--- src/rtl/mem_port_arbiter_pkg.sv ---
// Shared types and helpers for the unified-memory port arbiter.
package mem_port_arbiter_pkg;

    typedef enum logic [1:0] {
        ARB_IDLE = 2'd0,
        ARB_BUSY = 2'd1,
        ARB_RESP = 2'd2
    } arb_state_e;

    typedef enum logic [1:0] {
        OWN_NONE = 2'd0,
        OWN_IF   = 2'd1,
        OWN_D    = 2'd2
    } arb_owner_e;

    localparam int TCNT_W = 8;

    // Width needed to hold a data-grant streak count of 0..smax.
    function automatic int streak_width(input int smax);
        return (smax < 1) ? 1 : $clog2(smax + 1);
    endfunction

endpackage

--- src/rtl/mem_port_arbiter_pick.sv ---
// Combinational winner selection between fetch and data requests.
// Data normally wins; fetch is forced through once data has taken
// STARVE_MAX consecutive grants while a live fetch was waiting.
module mem_arb_pick
    import mem_port_arbiter_pkg::*;
#(
    parameter int STARVE_MAX = 4,
    parameter int SW         = streak_width(STARVE_MAX)
) (
    input  logic          if_req,
    input  logic          if_flush,
    input  logic          d_req,
    input  logic [SW-1:0] d_streak,
    output logic          if_live,
    output logic          forced,
    output logic          grant_d,
    output logic          grant_if
);

    // A flushed fetch is not a candidate this cycle.
    assign if_live  = if_req & ~if_flush;
    assign forced   = if_live & d_req & (d_streak == SW'(STARVE_MAX));
    assign grant_d  = d_req & ~forced;
    assign grant_if = if_live & ~grant_d;

endmodule

--- src/rtl/mem_port_arbiter.sv ---
// Arbiter sharing one single-port, variable-latency memory between
// instruction fetch and the MEM stage.
//
// state     | meaning
// ----------+------------------------------------------------------------
// ARB_IDLE  | no transaction; pick a winner and launch m_req
// ARB_BUSY  | m_req held with stable fields until m_ack or timeout
// ARB_RESP  | owner's one-cycle ack (fetch ack dropped if flushed)
module mem_port_arbiter
    import mem_port_arbiter_pkg::*;
#(
    parameter int ADDR_W     = 64,
    parameter int DATA_W     = 64,
    parameter int STARVE_MAX = 4,
    parameter int TIMEOUT    = 255
) (
    input  logic              clk,
    input  logic              rst_n,
    input  logic              if_req,
    input  logic [ADDR_W-1:0] if_addr,
    input  logic              if_flush,
    output logic [DATA_W-1:0] if_rdata,
    output logic              if_ack,
    input  logic              d_req,
    input  logic              d_we,
    input  logic [ADDR_W-1:0] d_addr,
    input  logic [DATA_W-1:0] d_wdata,
    output logic [DATA_W-1:0] d_rdata,
    output logic              d_ack,
    output logic              m_req,
    output logic              m_we,
    output logic [ADDR_W-1:0] m_addr,
    output logic [DATA_W-1:0] m_wdata,
    input  logic [DATA_W-1:0] m_rdata,
    input  logic              m_ack,
    output logic              if_stall,
    output logic              d_stall,
    output logic              err_timeout
);

    localparam int SW = streak_width(STARVE_MAX);

    arb_state_e        state_q;
    arb_owner_e        owner_q;
    logic [SW-1:0]     d_streak_q;
    logic [TCNT_W-1:0] tcnt_q;
    logic              flush_pend_q;
    logic              m_req_q;
    logic              m_we_q;
    logic [ADDR_W-1:0] m_addr_q;
    logic [DATA_W-1:0] m_wdata_q;
    logic [DATA_W-1:0] if_rdata_q;
    logic              if_ack_q;
    logic [DATA_W-1:0] d_rdata_q;
    logic              d_ack_q;
    logic              err_q;

    logic if_live;
    logic forced;
    logic grant_d;
    logic grant_if;
    logic if_dropped;
    logic timeout_hit;

    mem_arb_pick #(
        .STARVE_MAX (STARVE_MAX),
        .SW         (SW)
    ) u_pick (
        .if_req   (if_req),
        .if_flush (if_flush),
        .d_req    (d_req),
        .d_streak (d_streak_q),
        .if_live  (if_live),
        .forced   (forced),
        .grant_d  (grant_d),
        .grant_if (grant_if)
    );

    // A fetch whose flush arrives in the completing cycle is dropped too.
    assign if_dropped  = flush_pend_q | if_flush;
    // tcnt counts stalled BUSY cycles; reaching TIMEOUT on this cycle's
    // increment ends the transaction, so m_req lasts exactly TIMEOUT cycles.
    assign timeout_hit = (tcnt_q == TCNT_W'(TIMEOUT - 1));

    // Arbiter FSM with counters and all registered datapath outputs.
    always_ff @(posedge clk or negedge rst_n) begin
        if (!rst_n) begin
            state_q      <= ARB_IDLE;
            owner_q      <= OWN_NONE;
            d_streak_q   <= '0;
            tcnt_q       <= '0;
            flush_pend_q <= 1'b0;
            m_req_q      <= 1'b0;
            m_we_q       <= 1'b0;
            m_addr_q     <= '0;
            m_wdata_q    <= '0;
            if_rdata_q   <= '0;
            if_ack_q     <= 1'b0;
            d_rdata_q    <= '0;
            d_ack_q      <= 1'b0;
            err_q        <= 1'b0;
        end else begin
            if_ack_q <= 1'b0;
            d_ack_q  <= 1'b0;
            case (state_q)
                ARB_IDLE: begin
                    flush_pend_q <= 1'b0;
                    tcnt_q       <= '0;
                    if (grant_d) begin
                        m_req_q    <= 1'b1;
                        m_we_q     <= d_we;
                        m_addr_q   <= d_addr;
                        m_wdata_q  <= d_wdata;
                        owner_q    <= OWN_D;
                        state_q    <= ARB_BUSY;
                        d_streak_q <= if_live ? d_streak_q + SW'(1) : '0;
                    end else if (grant_if) begin
                        m_req_q    <= 1'b1;
                        m_we_q     <= 1'b0;
                        m_addr_q   <= if_addr;
                        m_wdata_q  <= '0;
                        owner_q    <= OWN_IF;
                        state_q    <= ARB_BUSY;
                        d_streak_q <= '0;
                    end
                end
                ARB_BUSY: begin
                    if (if_flush) flush_pend_q <= 1'b1;
                    if (m_ack) begin
                        m_req_q <= 1'b0;
                        tcnt_q  <= '0;
                        state_q <= ARB_RESP;
                        if (owner_q == OWN_D) begin
                            d_rdata_q <= m_we_q ? '0 : m_rdata;
                            d_ack_q   <= 1'b1;
                        end else if (!if_dropped) begin
                            if_rdata_q <= m_rdata;
                            if_ack_q   <= 1'b1;
                        end
                    end else if (timeout_hit) begin
                        m_req_q <= 1'b0;
                        tcnt_q  <= '0;
                        err_q   <= 1'b1;
                        state_q <= ARB_RESP;
                        if (owner_q == OWN_D) begin
                            d_rdata_q <= '0;
                            d_ack_q   <= 1'b1;
                        end else if (!if_dropped) begin
                            if_rdata_q <= '0;
                            if_ack_q   <= 1'b1;
                        end
                    end else begin
                        tcnt_q <= tcnt_q + TCNT_W'(1);
                    end
                end
                ARB_RESP: begin
                    tcnt_q  <= '0;
                    owner_q <= OWN_NONE;
                    state_q <= ARB_IDLE;
                end
                default: begin
                    state_q <= ARB_IDLE;
                    owner_q <= OWN_NONE;
                    m_req_q <= 1'b0;
                end
            endcase
        end
    end

    assign m_req       = m_req_q;
    assign m_we        = m_we_q;
    assign m_addr      = m_addr_q;
    assign m_wdata     = m_wdata_q;
    assign if_rdata    = if_rdata_q;
    // A flush arriving during the ack cycle itself still cancels the ack.
    assign if_ack      = if_ack_q & ~if_flush;
    assign d_rdata     = d_rdata_q;
    assign d_ack       = d_ack_q;
    assign err_timeout = err_q;
    assign if_stall    = if_req & ~if_ack & ~if_flush;
    assign d_stall     = d_req & ~d_ack_q;

endmodule

--- config.mk ---
export PLATFORM = ihp-sg13g2
export DESIGN_NAME = mem_port_arbiter
export DESIGN_NICKNAME = d
export VERILOG_FILES = /design/src/rtl/mem_port_arbiter_pkg.sv /design/src/rtl/mem_port_arbiter_pick.sv /design/src/rtl/mem_port_arbiter.sv
export SDC_FILE = /design/constraint.sdc
export NUM_CORES = 1
export LEC_CHECK = 0
export BUFFER_PORTS_ARGS = -buffer_cell sg13g2_buf_1
export CAP_MARGIN = 20
export CORE_ASPECT_RATIO = 0.7
export CORE_MARGIN = 22
export CORE_UTILIZATION = 53
export DETAILED_ROUTE_END_ITERATION = 8
export GPL_TIMING_DRIVEN = 0
export PLACE_DENSITY_LB_ADDON = 0.1
export SLEW_MARGIN = 20
export SYNTH_ARGS = -nofsm -noshare
export SYNTH_HDL_FRONTEND = slang
export SYNTH_HIERARCHICAL = 1
export SYNTH_SLANG_ARGS = --single-unit
--- constraint.sdc ---
create_clock -name clk -period 2.8 [get_ports clk]
set_input_delay 0.14 -clock clk [delete_from_list [all_inputs] [get_ports clk]]
set_output_delay 0.14 -clock clk [all_outputs]
set_load 0.02 [all_outputs]
**After elaboration in Yosys (flattened, before gate mapping)**

Index checks and enable logic that the tools add are counted.

- Add/subtract/negate cells: 2
- Multiply operators: 0
- Div/mod/pow operators: 0
- Order comparisons: 0
- Eq/ne operators: 8
- Shift operators: 0
- Muxes and demuxes: 46
- Bitwise operators: 20
- Reductions and logical operators: 14

Operators with widths:

| kind | number |
|---|---|
| $mux W64 | 15 |
| $mux W1 | 16 |
| $mux W8 | 2 |
| $pmux W8 S2 | 1 |
| $mux W2 | 5 |
| $not A1 Y1 | 10 |
| $and A1 B1 Y1 | 9 |
| $mux W3 | 3 |
| $reduce_and A3 Y1 | 3 |
| $add A8 B1 Y8 const B | 1 |
| $eq A8 B8 Y1 const B | 1 |
| $pmux W2 S2 | 2 |
| $reduce_and A2 Y1 | 4 |
| $reduce_bool A2 Y1 | 4 |
| $eq A2 B2 Y1 const B | 2 |
| $reduce_and A4 Y1 | 1 |
| $add A3 B1 Y3 const B | 1 |
| $eq A3 B3 Y1 const B | 1 |
| $ne A3 B2 Y1 const B | 1 |
| $ne A3 B3 Y1 const B | 1 |
| $pmux W1 S3 | 1 |
| $eq A2 B1 Y1 const B | 1 |
| $logic_not A2 Y1 | 1 |
| $ne A2 B2 Y1 const B | 1 |
| 3 further kinds | 3 |

- Bits in registers: 277
- Bits in latches: 0
- RAM bits: 0
- Memory bits (read-only): 0
- Output and inout bits: 263
- Logic and storage cells: 104
- Memories kept: 0

**Logic depth before layout (Yosys ltp)**

Gate-level depths: netlist of the first run.

- Depth after elaboration: 11
- Depth in mapped cells: 11
- Depth with buffers taken out: 7

**Cells and area by module**

The synthesis of the first run kept the hierarchy.

Modules (own cells, without submodules):

| module | instances | cells an instance | area an instance (um2) |
|---|---|---|---|
| mem_port_arbiter | 1 | 1168 | 21585.2 |
| mem_arb_pick | 1 | 8 | 72.6 |

**Least setup slack after synthesis of the first run**

OpenSTA, ideal clock, no wires.

- Path type: reg-to-reg
- Start point: register d_streak_q[0]
- End point: register m_addr_q[22], in the netlist m_addr[22]
- Data arrival time: 1.129 ns
- Required time: 2.672 ns
- Path slack: 1.542 ns
- Cell stages (with the launch flop): 12
- Buffers on the path: 4
- Cell sequence: dfrbpq_1 > nor2_1 > and3_1 > nor2_1 > buf_2 > nor2_1 > nand2b_1 > buf_2 > buf_2 > buf_1 > nand2_1 > o21ai_1

- Word-level cells in the longest chain between the ends: 8

Ends and longest elaborated chain:

| item | line | RTL |
|---|---|---|
| from (decl) | mem_port_arbiter.sv:45 | `logic [SW-1:0] d_streak_q;` |
| from (signal assigned) | mem_port_arbiter.sv:116 | `d_streak_q <= if_live ? d_streak_q + SW'(1) : '0;` |
| $eq A3 B3 Y1 * | mem_port_arbiter_pick.sv:22 | `assign forced = if_live & d_req & (d_streak == SW'(STARVE_MAX));` |
| $and A1 B1 Y1 * | mem_port_arbiter_pick.sv:22 |  |
| $not A1 Y1 * | mem_port_arbiter_pick.sv:23 | `assign grant_d = d_req & ~forced;` |
| $and A1 B1 Y1 * | mem_port_arbiter_pick.sv:23 |  |
| named net grant_d | mem_port_arbiter.sv:60 | `logic grant_d;` |
| $not A1 Y1 | mem_port_arbiter_pick.sv:24 | `assign grant_if = if_live & ~grant_d;` |
| $and A1 B1 Y1 | mem_port_arbiter_pick.sv:24 |  |
| $reduce_bool A2 Y1 (no line) | -- |  |
| $reduce_and A2 Y1 (no line) | -- |  |
| to (signal assigned) | mem_port_arbiter.sv:112 | `m_addr_q <= d_addr;` |
| to (signal assigned) | mem_port_arbiter.sv:120 | `m_addr_q <= if_addr;` |
| to (decl) | mem_port_arbiter.sv:50 | `logic [ADDR_W-1:0] m_addr_q;` |

The timed path passes the listed nets; every way through them passes the cells marked *.
A chain may end at the register's enable or synchronous reset.

**Worst setup path after layout of the first run**

- Start point: register tcnt_q[1]
- End point: register if_rdata_q[14], in the netlist if_rdata[14]

- Word-level cells in the longest chain between the ends: 3

Ends and longest elaborated chain:

| item | line | RTL |
|---|---|---|
| from (decl) | mem_port_arbiter.sv:46 | `logic [TCNT_W-1:0] tcnt_q;` |
| from (signal assigned) | mem_port_arbiter.sv:153 | `tcnt_q <= tcnt_q + TCNT_W'(1);` |
| $eq A8 B8 Y1 | mem_port_arbiter.sv:83 | `assign timeout_hit = (tcnt_q == TCNT_W'(TIMEOUT - 1));` |
| $reduce_bool A2 Y1 (no line) | -- |  |
| $reduce_and A4 Y1 (no line) | -- |  |
| to (signal assigned) | mem_port_arbiter.sv:137 | `if_rdata_q <= m_rdata;` |
| to (decl) | mem_port_arbiter.sv:52 | `logic [DATA_W-1:0] if_rdata_q;` |

No other way between the ends.

==> impl_metrics.ini, run 1 <==
[run_status]
outcome = completed

[die]
core_area_um2 = 40160
die_w_um = 285.6
tap_cells = 0
rows = 44
dieArea_um2 = 60860
die_h_um = 213.1
ioPinCount = 526
start_util_pct = 53.92

[sta]
drv_fanout = 0
max_slew_margin_pct = 81.13
rsz0062_at_grt = no
worstMarginPinSlew_ns = 0.4732
fmax_ghz = 0.5117
finalCritPeriodShare_pct = 69.80
finalSetupTns_ns = 0
setup_ws_ns = 0.8457
skew_ns = 0.007548
finalCriticalPeriod_ns = 1.954
hold_ws_ns = 0.02361
finalSetupViolations = 0
hold_viol_final = 0
final-max-slew-violation-count = 0

[drt]
wl_per_cell_um = 33.10
drt-total-wl_mm = 65.15
drt_first_pass_iters = 5
antenna_left = 0
vias = 11496
drtIter0Drc = 772
route.detailed.drc = 0
viasPerCell = 5.841

[layout]
syn_to_final_growth_pct = 38.57
final_layout_size_suffix_gt1_share_pct = 5.081
fin_nets = 2227
post-route-util_pct = 74.71
n_antenna_cell = 0
design_area_um2 = 30000
fin_cells = 1968

[placed_design]
post_dp_cell_area_um2 = 26320
dp.cells = 1818
place_ws_ns = 0.8216
dp_hpwl_mm = 50.94
portBuffers = 524
gp_congestion = 0.6245

[worst_setup_path]
r2r.worst_path.cells = 11
crit_type = reg -> reg
critPathMaxFanout = 8
r2r-end = if_rdata[14]$_DFFE_PN0P_
path_buf_inv = 7
slowest_delay_ns = 0.31
critical-path-top-delay-family = buffers and inverters
cp-start-kind = flop
slowest_stage = buf_1
timing.rr.start = tcnt_q[1]$_DFFE_PN0P_
end_kind = flop
required_ns = 2.98
r2r_slack_ns = 0.85
arrival_ns = 2.13
crit_path_cell_trace = buf_8, nand4_1, buf_4, nor4_2, o21ai_1, buf_4, buf_16, buf_1, buf_16, buf_1, a21o_1

[clock_tree]
cts_buffers = 44
cts_tree = done
cts_buffer_depth = 3
cts.clk_slew.worst_paths_ns = 0.03
htreeDepth = 3
clock_latency_ns = 0.30
ctsResizeCount = 0
clock_sinks = 277
root_buffer = buf_8

[yosys]
synth.avg_cell_area_um2 = 18.43
ys_warn_count = 4
syn-cell-area_um2 = 21650
syn_nets = 1438
syn_inst = 1175

[power_and_ir_drop]
p_leak_nw = 878.1
power.internal_mw = 11.51
power_density_nw_per_um2 = 533.4
clockPowerShare_pct = 21.8
power.switching_mw = 4.487
power_mw = 16.00
comb_power_share_pct = 26.5
sw_frac_of_total_pct = 28.04
peakVddDrop_mv = 11.75
power_frac_seq_pct = 51.6

[job]
max-cap-violations = 0

[grt]
track_usage_pct = 13.55
grt_max_degree = 9
grt_first_pass_wirelength_mm = 93.25
grt_pass1_vias = 11850
grt_overflow = 0
antenna_found_initial = 0

[hold_path]
hold_path_end = d_rdata[37]$_DFFE_PN0P_
holdCritStartpoint = m_rdata[37]
hold_path_depth = 3
min_path_type = in -> reg
worst max path at each step:
stage | startpoint | endpoint | slack (ns) | cells after the start
finish | tcnt_q[1]$_DFFE_PN0P_ | if_rdata[14]$_DFFE_PN0P_ | 0.85 | 11
global route | tcnt_q[2]$_DFFE_PN0P_ | if_rdata[14]$_DFFE_PN0P_ | 0.71 | 11
CTS | tcnt_q[1]$_DFFE_PN0P_ | if_rdata[31]$_DFFE_PN0P_ | 0.86 | 11
detailed placement | if_flush | m_addr[57]$_DFFE_PN0P_ | 0.82 | 14
global placement | rst_n | m_addr[30]$_DFFE_PN0P_ | -4.17 | 1
floorplan | d_streak_q[0]$_DFFE_PN0P_ | m_addr[22]$_DFFE_PN0P_ | 1.55 | 11
cell usage in the layout, fill, tap and decap left out, types with 3 or more instances in the layout:
cell type and instances:
buf_2 30, dlygate4sd3_1 100, buf_4 3, nor4_1 4, nand4_1 5, buf_8 18, a21oi_1 72, nand2b_1 5
nand3_1 4, o21ai_1 138, buf_16 46, or4_1 3, and2_1 66, inv_1 139, nor2_1 13, nand2_1 146
a22oi_1 66, nor3_1 6, nor2b_1 72, buf_1 679, a21o_1 69, dfrbpq_1 277
power by group through the flow:
stage | sequential (mW) | clock, mW | combinational (mW)
after floorplan | 9.13 | 0 | 1.34
after global placement | 8.36 | 0 | 3.91
after detailed placement | 8.25 | 0 | 4.10
after CTS | 8.23 | 3.51 | 4.20
after global routing | 8.37 | 3.63 | 4.57
final | 8.26 | 3.49 | 4.25
worst reg2reg max path, stage by stage, from the launching register on:
cell and delay, ns:
dfrbpq_1 0.18, buf_8 0.08, nand4_1 0.11, buf_4 0.12, nor4_2 0.24, o21ai_1 0.11
buf_4 0.10, buf_16 0.07, buf_1 0.31, buf_16 0.17, buf_1 0.17, a21o_1 0.16
registers in the layout, summed over array words and instances (netlist names):
signal	count
d_rdata	64
if_rdata	64
m_addr	64
m_wdata	64
tcnt_q	8
d_streak_q	3
owner_q	2
state_q	2
d_ack	1
err_timeout	1
flush_pend_q	1
if_ack_q	1
m_req	1
m_we	1
layout make-up:
type                            count  area (um^2)
Inverter                          139        756.6
Buffer                             83         1038
Sequential cell                   277        13570
Clock buffer                       50         2050
Timing Repair Buffer              743         6300
Multi-Input combinational cell    676         6287
Fill cell                        1690        10160
what timing repair did:
action | CTS | global route
hold buffers | 97 | 3
setup buffers | 0 | 0
hold endpoints to repair | 97 | 3
routing by layer:
| layer | share of wire, % | GRT usage [%] | up-vias | routed length [um] |
|---|---|---|---|---|
| Metal1 | - | - | 5666 | - |
| Metal3 | 43 | 20.87 | 351 | 28280 |
| Metal5 | 0.020 | 0 | - | 13 |
| Metal4 | 3.6 | 0.4241 | 6 | 2325 |
| Metal2 | 53 | 34.48 | 5473 | 34530 |
Power figures use the tool's default switching activity.
==> inputs of run 2 (changes only) <==
--- a/config.mk
+++ b/config.mk
@@ -9,7 +9,7 @@
 export CAP_MARGIN = 20
 export CORE_ASPECT_RATIO = 0.7
 export CORE_MARGIN = 22
-export CORE_UTILIZATION = 53
+export CORE_UTILIZATION = 50
 export DETAILED_ROUTE_END_ITERATION = 8
 export GPL_TIMING_DRIVEN = 0
 export PLACE_DENSITY_LB_ADDON = 0.1
==> constraint.sdc (replaced) <==
create_clock -name clk -period 1.9 [get_ports clk]
set_input_delay 0.095 -clock clk [delete_from_list [all_inputs] [get_ports clk]]
set_output_delay 0.095 -clock clk [all_outputs]
set_load 0.02 [all_outputs]
==> impl_metrics.ini, run 2 (synthesis results as in run 1) <==
[run_status]
outcome = completed

[layout]
seqCellArea_um2 = 13570
final_common_cell = buf_1
final_cell_mix = buf_1, dfrbpq_1, nand2_1, dlygate4sd3_1, inv_1
design_area_um2 = 30780
fin_nets = 2276
n_antenna_cell = 0
final_layout_size_suffix_gt1_share_pct = 5.602
syn_to_final_growth_pct = 42.17
fillers = 1852
multi_input_area_um2 = 6291

[die]
die_h_um = 218.1
tap_cells = 0
start_util_pct = 51.19
core_area_um2 = 42290
ioPinCount = 526
dieArea_um2 = 63840
die_w_um = 292.7
rows = 45

[sta]
hold_viol_final = 0
finalCriticalPeriod_ns = 1.753
rsz0062_at_grt = no
finalSetupViolations = 0
finalCritPeriodShare_pct = 92.25
fmax_ghz = 0.5705
drv_fanout = 0
skew_ns = 0.006600
final-max-slew-violation-count = 0
max_slew_margin_pct = 88.62
worstMarginPinSlew_ns = 0.2854

[grt]
antenna_found_initial = 0
grt_max_degree = 9
grt_pass1_vias = 12285
grt_overflow = 0
grt_first_pass_wirelength_mm = 96.65
track_usage_pct = 13.24

[power_and_ir_drop]
sw_frac_of_total_pct = 28.04
comb_power_share_pct = 26.6
clockPowerShare_pct = 21.9
power_mw = 23.66
peakVddDrop_mv = 20.64
p_leak_nw = 973.2
power.switching_mw = 6.635
power_frac_seq_pct = 51.5
power.internal_mw = 17.03
power_density_nw_per_um2 = 768.8

[clock_tree]
cts_buffers = 44
htreeDepth = 3
root_buffer = buf_8
cts.clk_slew.worst_paths_ns = 0.03
cts_buffer_depth = 3
clock_sinks = 277
clock_latency_ns = 0.30
cts_tree = done

[drt]
vias = 11612
drt-total-wl_mm = 66.29
route.detailed.drc = 0
drtIter0Drc = 675
antenna_left = 0
drt_first_pass_iters = 5
wl_per_cell_um = 32.86
viasPerCell = 5.757

[worst_setup_path]
crit_type = reg -> reg
arrival_ns = 1.93
slowest_stage = dfrbpq_1
end_kind = flop
critPathLaunch = d_streak_q[0]$_DFFE_PN0P_
critPathMaxFanout = 8
cpMostUsedCell = buf_2
path_buf_inv = 7
slowest_delay_ns = 0.24
crit_path_cell_trace = nor2_1, and3_1, nor2_1, buf_2, nor2b_2, and2_1, buf_1, buf_2, buf_2, buf_2, buf_2, a22oi_1, inv_1
required_ns = 2.08
cp-start-kind = flop
critical-path-top-delay-family = buffers and inverters
timing.rr.start = d_streak_q[0]$_DFFE_PN0P_

[placed_design]
gp_congestion = 0.6292
dp_hpwl_mm = 51.47
post_dp_cell_area_um2 = 26330
portBuffers = 524

[job]
max-cap-violations = 0

[hold_path]
holdCritStartpoint = d_addr[16]
min_path_type = in -> reg
## run 2: cell types whose count changed in the layout (fill, tap and decap cells not counted)
cell,before,now
nor2b_2,1,2
buf_2,30,42
buf_1,679,672
dlygate4sd3_1,100,144
nor2b_1,72,71
## run 2: routing by layer
metal | vias up | global-route usage, % | wire (um)
Metal1 | 5755 | - | -
Metal2 | 5519 | 33.12 | 34890
Metal3 | 333 | 20.65 | 28980
Metal4 | 5 | 0.5256 | 2398
Metal5 | - | 0 | 19
## run 2: worst paths after layout
kind / depth (start not counted) / slack (ns) / endpoint
min in group asynchronous: 3 / 0.36 / if_rdata[8]$_DFFE_PN0P_
min reg2reg: 1 / 0.28 / err_timeout$_DFFE_PN0P_
max reg2reg: 13 / 0.15 / m_wdata[37]$_DFFE_PN0P_
max: 13 / 0.15 / m_wdata[37]$_DFFE_PN0P_
max in group asynchronous: 6 / 0.76 / m_addr[6]$_DFFE_PN0P_
min: 3 / 0.02 / m_addr[16]$_DFFE_PN0P_
## run 2: area by class of cell
type / count / share of cell area [%]
Multi-Input combinational cell: 676 / 20.44
Inverter: 139 / 2.458
Timing Repair Buffer: 792 / 22.99
Sequential cell: 277 / 44.08
Clock buffer: 50 / 6.661
Buffer: 83 / 3.372
## run 2: through the flow
stage	instances	setup TNS, ns	util, %	setup WS, ns	hold slack, ns
3_3_place_gp	1699	-1364.04	60.18	-5.076	0.2614
6_report	2017	0	72.78	0.1472	0.02182
5_1_grt	2017	0	72.78	0.03331	0.007715
3_5_place_dp	1820	-2.244	62.26	-0.07428	0.2657
4_1_cts	2013	0	72.63	0.006326	0.00006456
2_1_floorplan	1175	0	-	0.6539	0.1906
## run 2: timing repair
action / CTS / global route
resized for setup: 1 / 12
hold buffers: 143 / 1
endpoints found under the setup margin: 40 / 113
setup buffers: 0 / 3
endpoints found under the hold margin: 176 / 1
pin swaps: 0 / 1
## run 2: worst min-delay path, cell delays in order
cell,delay [ns]
buf_1,0.06
a21oi_1,0.08
o21ai_1,0.05
## run 2: power by group through the flow
stage          sequential (mW)  combinational, mW  clock [mW]
3_3_place_gp              12.3               5.75           0
2_1_floorplan             13.4               1.98           0
3_5_place_dp              12.2               6.03           0
5_1_grt                   12.3               6.79        5.40
4_1_cts                   12.1               6.23        5.20
6_report                  12.2               6.29        5.19
==> inputs of run 3 (changes only) <==
==> constraint.sdc (replaced) <==
create_clock -name clk -period 1.8 [get_ports clk]
set_input_delay 0.09 -clock clk [delete_from_list [all_inputs] [get_ports clk]]
set_output_delay 0.09 -clock clk [all_outputs]
set_load 0.02 [all_outputs]
==> impl_metrics.ini, run 3 (synthesis results as in run 1) <==
[placed_design]
post_dp_cell_area_um2 = 26330
portBuffers = 524
gp_congestion = 0.6292
dp.cells = 1820
dp_hpwl_mm = 51.47

[layout]
post-route-util_pct = 73.05
n_antenna_cell = 0
syn_to_final_growth_pct = 42.71
final_cell_mix = buf_1, dfrbpq_1, dlygate4sd3_1, nand2_1, inv_1
fin_nets = 2281
design_area_um2 = 30900
final_common_cell = buf_1
final_layout_size_suffix_gt1_share_pct = 5.984
fillers = 1846
fin_cells = 2022

[worst_setup_path]
slowest_stage = dfrbpq_1
crit_path_cell_trace = nor2_1, and3_1, nor2_1, buf_2, nor2_1, nand2b_1, buf_2, buf_2, buf_1, buf_1, a22oi_1, inv_1
slowest_delay_ns = 0.22
timing.rr.start = d_streak_q[0]$_DFFE_PN0P_
critPathMaxFanout = 8
r2r_slack_ns = 0.13
critPathLaunch = d_streak_q[0]$_DFFE_PN0P_
endpoint = m_wdata[37]$_DFFE_PN0P_
r2r-end = m_wdata[37]$_DFFE_PN0P_
required_ns = 1.98
cp-start-kind = flop
r2r.worst_path.cells = 12
crit_type = reg -> reg
arrival_ns = 1.85
end_kind = flop

[drt]
antenna_left = 0
drt_first_pass_iters = 5
drt-total-wl_mm = 66.49
route.detailed.drc = 0
vias = 11677
drtIter0Drc = 659
viasPerCell = 5.775
wl_per_cell_um = 32.88

[sta]
fmax_ghz = 0.5972
final-max-slew-violation-count = 0
drv_fanout = 0
finalSetupTns_ns = 0
hold_viol_final = 0
max_slew_margin_pct = 88.76
finalSetupViolations = 0
finalCritPeriodShare_pct = 93.03
hold_ws_ns = 0.02027
worstMarginPinSlew_ns = 0.2819
skew_ns = 0.006186
finalCriticalPeriod_ns = 1.675

[die]
ioPinCount = 526
core_area_um2 = 42290
die_w_um = 292.7
die_h_um = 218.1
dieArea_um2 = 63840
rows = 45
tap_cells = 0
start_util_pct = 51.19

[grt]
antenna_found_initial = 0
grt_max_degree = 9
track_usage_pct = 13.27
grt_pass1_vias = 12310
grt_overflow = 0
grt_first_pass_wirelength_mm = 96.83

[power_and_ir_drop]
clockPowerShare_pct = 21.9
power_frac_seq_pct = 51.5
peakVddDrop_mv = 21.68
comb_power_share_pct = 26.6
power.switching_mw = 6.999
p_leak_nw = 968.0
power_density_nw_per_um2 = 808.8
sw_frac_of_total_pct = 28.00
power.internal_mw = 17.99

[clock_tree]
root_buffer = buf_8
cts_tree = done
cts_buffer_depth = 3
cts_buffers = 44
cts.clk_slew.worst_paths_ns = 0.03
htreeDepth = 3
clock_sinks = 277
clock_latency_ns = 0.30

[hold_path]
min_path_type = in -> reg
hold_path_depth = 3

[job]
max-cap-violations = 0

[run_status]
outcome = completed
## run 3: cell types whose count changed in the layout (fill, tap and decap cells not counted)
cell	change
buf_1	-8
dlygate4sd3_1	+6
buf_2	+5
buf_4	+2
and2_1	-1
and2_2	+1
## run 3: power by group through the flow
stage | sequential, mW | clock, mW | combinational, mW
floorplan | 14.2 | 0 | 2.09
global placement | 13.0 | 0 | 6.07
detailed placement | 12.9 | 0 | 6.36
CTS | 12.8 | 5.49 | 6.59
global route | 13.0 | 5.70 | 7.19
finish | 12.9 | 5.47 | 6.66
## run 3: timing repair
item | CTS | global route
setup buffers | 0 | 3
endpoints found under the hold margin | 192 | 1
endpoints found under the setup margin | 104 | 180
pin swaps | 1 | 1
hold buffers | 149 | 1
cloned | 0 | 0
gates resized for setup | 4 | 19
## run 3: final cells by class
type	count	area (um^2)	share of cell area (%)
plain buffers	82	1031	3.335
clock buffers	50	2050	6.636
inverters	139	756.6	2.449
multi-input cells	676	6292	20.37
flip-flops and latches	277	13570	43.92
repair buffers	798	7198	23.30
## run 3: stage by stage
step / total power, mW / worst slack, ns
6_report: 24.99 / 0.1255
5_1_grt: 25.92 / -0.001980
4_1_cts: 24.89 / 0.009919
3_5_place_dp: 19.23 / -0.1743
3_3_place_gp: 19.08 / -5.171
2_1_floorplan: 16.28 / 0.5539
## run 3: worst max-delay path: cells and delay by family (launching register included)
family                 cells  cell delay, ns
buffers and inverters      6            0.72
AND/OR/NAND/NOR            5            0.46
flip-flops                 1            0.22
AO/OA/AOI/OAI              1            0.15
## run 3: per-layer routing
| layer | global-route usage [%] | routed length, um | share of wire (%) |
|---|---|---|---|
| Metal5 | 0 | 41 | 0.062 |
| Metal4 | 0.6132 | 2696 | 4.1 |
| Metal3 | 20.65 | 28980 | 44 |
| Metal2 | 33.17 | 34780 | 52 |
## run 3: worst min path at each step
stage | from | slack (ns) | to
3_5_place_dp | m_rdata[47] | 0.26 | d_rdata[47]$_DFFE_PN0P_
5_1_grt | d_addr[10] | 0.006 | m_addr[10]$_DFFE_PN0P_
2_1_floorplan | rst_n | 0.19 | d_ack$_DFF_PN0_
6_report | d_addr[10] | 0.02 | m_addr[10]$_DFFE_PN0P_
3_3_place_gp | m_rdata[52] | 0.26 | d_rdata[52]$_DFFE_PN0P_
4_1_cts | d_addr[10] | 0.0007 | m_addr[10]$_DFFE_PN0P_
